$ cat src/rtl/reg_file.sv
// Architectural register file with rename tags for a ROB-based out-of-order core.
// Operand lookup is combinational. It bypasses same-cycle commits and ROB-ready results.
module reg_file #(
  parameter int ROB_WIDTH_BIT = 5
) (
  input  logic                     clk_in,
  input  logic                     rst_in,
  input  logic                     rdy_in,
  input  logic                     clear_flag,
  input  logic [4:0]               write_reg_id,
  input  logic [31:0]              write_val,
  input  logic [ROB_WIDTH_BIT-1:0] write_ROB_id,
  input  logic [4:0]               new_reg_id,
  input  logic [ROB_WIDTH_BIT-1:0] new_ROB_id,
  input  logic [4:0]               rs1_reg,
  input  logic [4:0]               rs2_reg,
  output logic [31:0]              rs1_val,
  output logic [31:0]              rs2_val,
  output logic                     rs1_has_dep,
  output logic                     rs2_has_dep,
  output logic [ROB_WIDTH_BIT-1:0] rs1_dep,
  output logic [ROB_WIDTH_BIT-1:0] rs2_dep,
  output logic [ROB_WIDTH_BIT-1:0] rob_rs1_id,
  output logic [ROB_WIDTH_BIT-1:0] rob_rs2_id,
  input  logic                     rob_rs1_ready,
  input  logic                     rob_rs2_ready,
  input  logic [31:0]              rob_rs1_val,
  input  logic [31:0]              rob_rs2_val
);

  typedef struct packed {
    logic                     has_dep;
    logic [ROB_WIDTH_BIT-1:0] dep;
    logic [31:0]              val;
  } lookup_t;

  logic [31:0]              value_q [32];
  logic [ROB_WIDTH_BIT-1:0] tag_q   [32];
  logic [31:0]              busy_q;

  // Entry 0 is never written, so x0 stays at value 0, not busy, tag 0.
  always_ff @(posedge clk_in or negedge rst_in) begin
    if (!rst_in) begin
      busy_q <= '0;
      for (int i = 0; i < 32; i++) begin
        value_q[i] <= '0;
        tag_q[i]   <= '0;
      end
    end else if (rdy_in) begin
      for (int i = 1; i < 32; i++) begin
        if (write_reg_id == 5'(i))
          value_q[i] <= write_val;
        if (clear_flag) begin
          busy_q[i] <= 1'b0;
          tag_q[i]  <= '0;
        end else if (new_reg_id == 5'(i)) begin
          busy_q[i] <= 1'b1;
          tag_q[i]  <= new_ROB_id;
        end else if (write_reg_id == 5'(i) && tag_q[i] == write_ROB_id) begin
          busy_q[i] <= 1'b0;
        end
      end
    end
  end

  // Priority: x0, then stored value, then commit bypass, then ROB forward.
  function automatic lookup_t lookup(
    input logic [4:0]               rs,
    input logic                     busy,
    input logic [ROB_WIDTH_BIT-1:0] tag,
    input logic [31:0]              val,
    input logic                     commit_hit,
    input logic [31:0]              commit_val,
    input logic                     rob_ready,
    input logic [31:0]              rob_val
  );
    lookup_t r;
    r = '0;
    if (rs == 5'd0) begin
      r = '0;
    end else if (!busy) begin
      r.val = val;
    end else if (commit_hit) begin
      r.val = commit_val;
    end else if (rob_ready) begin
      r.val = rob_val;
    end else begin
      r.has_dep = 1'b1;
      r.dep     = tag;
    end
    return r;
  endfunction

  lookup_t lk1, lk2;
  logic    hit1, hit2;

  always_comb begin
    hit1 = (write_reg_id != 5'd0) && (write_ROB_id == tag_q[rs1_reg]);
    hit2 = (write_reg_id != 5'd0) && (write_ROB_id == tag_q[rs2_reg]);
    lk1  = lookup(rs1_reg, busy_q[rs1_reg], tag_q[rs1_reg], value_q[rs1_reg],
                  hit1, write_val, rob_rs1_ready, rob_rs1_val);
    lk2  = lookup(rs2_reg, busy_q[rs2_reg], tag_q[rs2_reg], value_q[rs2_reg],
                  hit2, write_val, rob_rs2_ready, rob_rs2_val);
    if (!rst_in) begin
      lk1 = '0;
      lk2 = '0;
    end
  end

  assign rs1_val     = lk1.val;
  assign rs1_has_dep = lk1.has_dep;
  assign rs1_dep     = lk1.dep;
  assign rs2_val     = lk2.val;
  assign rs2_has_dep = lk2.has_dep;
  assign rs2_dep     = lk2.dep;
  assign rob_rs1_id  = rst_in ? tag_q[rs1_reg] : '0;
  assign rob_rs2_id  = rst_in ? tag_q[rs2_reg] : '0;

endmodule

$ cat config.mk
export PLATFORM = asap7
export DESIGN_NAME = reg_file
export DESIGN_NICKNAME = d
export VERILOG_FILES = /design/src/rtl/reg_file.sv
export SDC_FILE = /design/constraint.sdc
export NUM_CORES = 2
export LEC_CHECK = 0
export BUFFER_PORTS_ARGS = -buffer_cell BUFx3_ASAP7_75t_R
export CAP_MARGIN = 20
export CORE_ASPECT_RATIO = 1.5
export CORE_MARGIN = 1
export CORE_UTILIZATION = 50
export CORNER = BC
export CTS_BUF_LIST = BUFx4_ASAP7_75t_R BUFx8_ASAP7_75t_R BUFx16f_ASAP7_75t_R
export DETAILED_ROUTE_END_ITERATION = 12
export GPL_ROUTABILITY_DRIVEN = 0
export PLACE_DENSITY = 0.75
export REMOVE_ABC_BUFFERS = 1
export SLEW_MARGIN = 0
export SYNTH_ARGS = -nofsm -noshare
export SYNTH_HDL_FRONTEND = slang
export SYNTH_SLANG_ARGS = --single-unit
$ cat constraint.sdc
# times in ps, capacitances in fF
create_clock -name clk_in -period 580 [get_ports clk_in]
set_input_delay 0 -clock clk_in [delete_from_list [all_inputs] [get_ports clk_in]]
set_output_delay 0 -clock clk_in [all_outputs]
set_load 2 [all_outputs]
# Word-level counts from Yosys, hierarchy flattened
# Cells that the tools add are included.
[totals]
out_inout_bits = 86
wordCells = 574
register_bits = 1178
in_bits = 132
[op_classes]
n_eq_ne = 95
reduce_logical = 191
n_mux = 189
bitwise = 2
n_lt_le_gt_ge = 4
[op_table]
columns = ["operator", "count"]
rows = [
  ["5-bit two-way mux", 68],
  ["32-bit binary-select mux with 5-bit select", 2],
  ["32-bit two-way mux", 10],
  ["2-bit AND reduction", 93],
  ["5-bit == test", 33],
  ["5-bit == test, second input constant", 32],
  ["38-bit two-way mux", 4],
  ["1-bit two-way mux", 95],
  ["3-bit nonzero test", 31],
  ["5-bit by 4-bit == test with 1-bit output, second input constant", 16],
  ["2-bit nonzero test", 31],
  ["5-bit binary-select mux with 5-bit select", 2],
  ["5-bit by 3-bit == test with 1-bit output, second input constant", 8],
  ["6-bit two-way mux", 6],
  ["1-bit logical AND", 33],
  ["5-bit by 2-bit == test with 1-bit output, second input constant", 4],
  ["6-bit greater-or-equal comparator, second input constant", 2],
  ["5-bit by 6-bit less-than comparator with 1-bit output, second input constant", 2],
  ["5-bit NOT with 6-bit output", 2],
  ["1-bit binary-select mux with 5-bit select", 2],
  ["5-bit by 1-bit == test with 1-bit output, second input constant", 2],
  ["5-bit zero test", 2],
  ["5-bit nonzero test", 1],
]

# Longest topological paths before layout
[logic_depth]
word_depth = 10
ltp_mapped = 15
ltp_nobuf = 8

# Worst setup path after synthesis
# OpenSTA, ideal clock, no wires.
[synth_timing]
path_kind = "register to output"
startpoint = "reg tag_q[62] (netlist bit)"
endpoint = "out rs1_val[10]"
arrival_ps = 268.9
setup_slack_ps = 311.1
path_stages_with_launch = 10
cell_sequence = "DFFASRHQNx1 > NAND2x1 > OA211x2 > OA21x2 > OR4x1 > AND3x1 > OR4x2 > BUFx6f > OR5x1 > OA211x2"
[synth_between]
elab_chain_cells = 9
[synth_lines]
columns = ["element", "line_no", "source"]
rows = [
  ["start, declared", "38", "logic [ROB_WIDTH_BIT-1:0] tag_q [32];"],
  ["start signal, assigned by index", "58", "tag_q[i] <= new_ROB_id;"],
  ["5-bit binary-select mux with 5-bit select", "98", "hit1 = (write_reg_id != 5'd0) && (write_ROB_id == tag_q[rs1_reg]);"],
  ["5-bit two-way mux (implied by the code) (2 in series)", "98", ""],
  ["5-bit == test", "98", ""],
  ["1-bit logical AND", "98", ""],
  ["32-bit two-way mux", "83", "end else if (commit_hit) begin"],
  ["32-bit two-way mux", "81", "end else if (!busy) begin"],
  ["38-bit two-way mux", "79", "if (rs == 5'd0) begin"],
  ["38-bit two-way mux", "104", "if (!rst_in) begin"],
  ["end, declared", "17", "output logic [31:0] rs1_val,"],
]
# Every way passes these cells. The select of a mux whose other input is x is not followed.

# Final worst setup path
[layout_timing]
startpoint = "in rs2_reg[0]"
endpoint = "out rs2_val[28]"
[layout_between]
elab_chain_cells = 10
word_cells_on_any_way = 16
classes_between = "eq/ne (1); mux (12); bitwise (1); reduce/logical (2)"
[layout_lines]
columns = ["element", "line_no", "source"]
rows = [
  ["start, declared", "16", "input logic [4:0] rs2_reg,"],
  ["5-bit NOT with 6-bit output (implied by the code)", "99, 102", ""],
  ["5-bit binary-select mux with 5-bit select", "99", "hit2 = (write_reg_id != 5'd0) && (write_ROB_id == tag_q[rs2_reg]);"],
  ["5-bit two-way mux (implied by the code) (2 in series)", "99", ""],
  ["5-bit == test", "99", ""],
  ["1-bit logical AND", "99", ""],
  ["32-bit two-way mux", "83", ""],
  ["32-bit two-way mux", "81", ""],
  ["38-bit two-way mux *", "79", ""],
  ["38-bit two-way mux *", "104", ""],
  ["end, declared", "18", "output logic [31:0] rs2_val,"],
]
# Every way passes the cells marked *; elsewhere a longest branch is shown, timed or not. The select of a mux whose other input is x is not followed.

==> results.cfg <==
[timing]
final.period_utilization_pct = 102
maxSlewViolCount = 19
unrepaired_setup_endpoints_after_global_routing = false
hold_violations = 0
tightestPinTransition_ps = 325
maxClockFrequency_mhz = 1690
max-slew-margin-rel_pct = -1.68
fin_setup_tns_ps = -41.3
final_setup_violation_count = 9
period_needed_ps = 591
postLayoutSetupSlackWorst_ps = -11.1
clock-skew-final_ps = 7.96

[yosys]
dominantRegCellSynth = DFFASRHQNx1_ASAP7_75t_R
ys_types = 42
fraction_of_registers_with_async_set_or_reset_after_synthesis_pct = 100
synthesis.yosys.warnings = 1
synth_area_um2 = 1190
ys_seq_area_share_pct = 37.5
gate_count_of_the_mapped_netlist = 9431
syn_avg_cell_area_um2 = 0.126
synth-seq-cells = 1178

[finish]
layout.core_utilization_pct = 53.5
insertedDiodeCount = 0
nNetsFinal = 10500
drive_above_1_share_pct = 24.2
area_growth_from_synthesis_to_final_layout_pct = 6.68
layout.filler_cells = 12100

[cts]
htree_levels = 2
count_of_clock_tree_sinks = 1178
clkSlewWorstSetupHoldPaths_ps = 20
worstSkewPairLatency_ps = 79
clk_path_buf_depth = 3
cts_tree = built
ctsRootBufferMaster = BUFx16f_ASAP7_75t_R
numCtsBuffers = 58

[setup_path]
timing.critical_path.arrival_ps = 591
critical-path-top-delay-family = buffers and inverters
timing.reg2reg.worst_path_depth = 7
worst_setup_ep_type = output pin
critPathMostFrequentCell = BUFx3_ASAP7_75t_R
crit_chain = BUFx12, BUFx16f, BUFx6f, BUFx3, NAND2x1, OA211x2, OA21x2, AO21x1, AOI211x1, BUFx3, OR2x4, BUFx3, OR5x1, AND4x1, BUFx3
worst-endpoint-required_ps = 580
crit_path_start_kind = primary input
crit_fanout = 51
critical_path.reg2reg.endpoint = busy_q[10]
worstSetupPathType = in -> out
cp_num_buf_inv = 7
timing.reg2reg.setup_slack_ps = 358
crit_path_slowest_cell = OR2x4_ASAP7_75t_R
critical_path.max_stage_delay_ps = 54
r2r-start = tag_q[109]

[grt]
global_route_wire_length_before_repair_um = 56200
grt-ovfl-total = 0
grt_pass1_vias = 86300
all_layer_global_routing_usage_pct = 18.0
grt_start_max_net_pins = 128

[route]
m4RoutedLength_um = 7440
num_vias = 101000
dr.pass1.iters = 6
via_per_inst = 9.18
antenna_violating_nets_post_route = 0
detail_route.drc_violations = 0
detail_route.wl_per_cell_um = 3.70
drt-initial-drc-count = 3197
drt_wl_total_um = 40600
m2_length_um = 10100
wl_m3_um = 20200

[flow_run]
maxCapViolCount = 0

[place]
detailedPlacementHpwl_um = 24400
io_buffers = 217

[pwr]
pwr_density_cell_nw_per_um2 = 7900
power_mw = 10.0
worst_ir_drop_vdd_mv = 4.23
static-leakage-power_nw = 661

[die]
die_x_um = 41.9
initial_core_util_pct = 50.2
coreArea_um2 = 2370
die-height_um = 61.8
floorplan.io_pins = 218
die_area_um2 = 2590
floorplan.rows = 221

[hold_path]
hold_path.class = in -> reg
holdPathEnd = value_q[509]
hold_depth = 6
hold_path_startpoint = write_val[29]

[status]
outcome = finished, violations left
failed_checks = slew limit, setup timing
==> layout make-up <==
type / count / area (µm²) / area share, %
flip-flops and latches: 1178 / 447 / 35.1
tie cells: 1178 / 51.5 / 4.05
repair buffers: 669 / 58.5 / 4.60
inverters: 776 / 34.2 / 2.69
well taps: 553 / 16.1 / 1.27
clock inverters: 30 / 3.19 / 0.251
clock buffers: 76 / 21.8 / 1.72
multi-input cells: 6520 / 639 / 50.3
==> registers in the layout, summed over array words and instances, names as in the netlist <==
signal and cells:
value_q 992, tag_q 155, busy_q 31
==> cells in the mapped netlist (all sizes together) (69+ instances only) <==
library cell | number | share of area [%]
AO21 | 1430 | 11
DFFASRHQN | 1178 | 37
NAND2 | 1089 | 8.0
OA211 | 1051 | 10
BUF | 957 | 6.1
NOR2 | 934 | 6.9
INV | 776 | 2.9
OR3 | 434 | 3.2
AND3 | 352 | 2.6
OA21 | 215 | 1.8
AND2 | 182 | 1.3
OAI21 | 109 | 1.1
XOR2 | 97 | 1.3
AND4 | 80 | 0.69
OR2 | 80 | 0.59
AO221 | 74 | 0.91
OR5 | 69 | 0.68
==> per-layer routing <==
| layer | vias to the layer above | share of wire [%] | GRT usage [%] |
|---|---|---|---|
| M5 | 49 | 6.6 | 7.19 |
| M7 | - | 0.034 | 0.0551 |
| M3 | 11000 | 50 | 38.3 |
| M4 | 1548 | 18 | 6.50 |
| M6 | 4 | 0.13 | 0.133 |
| M2 | 55000 | 25 | 36.1 |
| M1 | 33200 | - | - |
==> kinds of logic after synthesis <==
group,Yosys count,share of synthesized area (%)
xor gates and xnor gates,159,2.14
and+or+nand+nor,3281,24.5
buffers and inverters,1733,8.90
DFF,1178,37.5
other,1,0.00367
AOI/OAI and AO/OA,3079,27.0
==> report_power, final <==
| part | total (mW) | internal (mW) | switching (mW) |
|---|---|---|---|
| Clock | 2.24 | 1.09 | 1.15 |
| Combinational | 3.58 | 1.86 | 1.72 |
| Sequential | 4.21 | 3.52 | 0.691 |
==> worst reg2reg max path: stages, from the launching register on <==
cell and delay, ps:
DFFASRHQNx1_ASAP7_75t_R 63, XNOR2x2_ASAP7_75t_R 33, OR3x1_ASAP7_75t_R 20, OR4x1_ASAP7_75t_R 35
AO32x1_ASAP7_75t_R 28, BUFx2_ASAP7_75t_R 14, OA21x2_ASAP7_75t_R 12, BUFx2_ASAP7_75t_R 13
==> what timing repair did <==
item | in CTS | in global routing
cloned | 0 | 1
gates resized for setup | 1 | 5
pin swaps | 0 | 1
setup buffers | 0 | 2
hold endpoints to repair | 1526 | 0
hold buffers | 277 | 0
endpoints found under the setup margin | 10 | 17
==> stage by stage <==
| stage | setup WS, ps | hold slack, ps | instance area [µm²] | cells |
|---|---|---|---|---|
| final | -11.1 | 11.5 | 1270 | 11000 |
| after global routing | 12.0 | 9.08 | 1270 | 11000 |
| after CTS | 1.11 | 0.131 | 1270 | 11000 |
| after detailed placement | -6.33 | 4.61 | 1220 | 10600 |
| after global placement | -2.80 | 4.60 | 1220 | 10600 |
| after floorplan | -183 | -16.9 | 1170 | 9651 |
==> cells in the final DEF, fill, tap and decap left out, types with 62 or more instances in the layout <==
master	instances
AND2x2_ASAP7_75t_R	181
AND3x1_ASAP7_75t_R	329
AND4x1_ASAP7_75t_R	73
AO21x1_ASAP7_75t_R	1430
AO221x1_ASAP7_75t_R	74
BUFx16f_ASAP7_75t_R	64
BUFx2_ASAP7_75t_R	277
BUFx3_ASAP7_75t_R	338
DFFASRHQNx1_ASAP7_75t_R	1178
INVx1_ASAP7_75t_R	767
NAND2x1_ASAP7_75t_R	1089
NOR2x1_ASAP7_75t_R	934
OA211x2_ASAP7_75t_R	1051
OA21x2_ASAP7_75t_R	215
OAI21x1_ASAP7_75t_R	109
OR2x2_ASAP7_75t_R	79
OR3x1_ASAP7_75t_R	434
OR5x1_ASAP7_75t_R	69
TIEHIx1_ASAP7_75t_R	1178
XNOR2x2_ASAP7_75t_R	62
XOR2x2_ASAP7_75t_R	97
==> how the worst max path moves through the flow <==
stage          startpoint     endpoint  slack, ps  cells past startpoint
5_1_grt        rs2_reg[0]  rs2_val[28]         12                     15
4_1_cts        rs2_reg[0]  rs2_val[11]          1                     11
6_report       rs2_reg[0]  rs2_val[28]        -11                     15
2_1_floorplan  rs1_reg[0]  rs1_has_dep       -183                      7
3_3_place_gp   rs2_reg[0]  rs2_val[28]         -3                     11
3_5_place_dp   rs2_reg[0]  rs2_val[11]         -6                     11
Note: power is estimated with default switching activity, not from simulation.
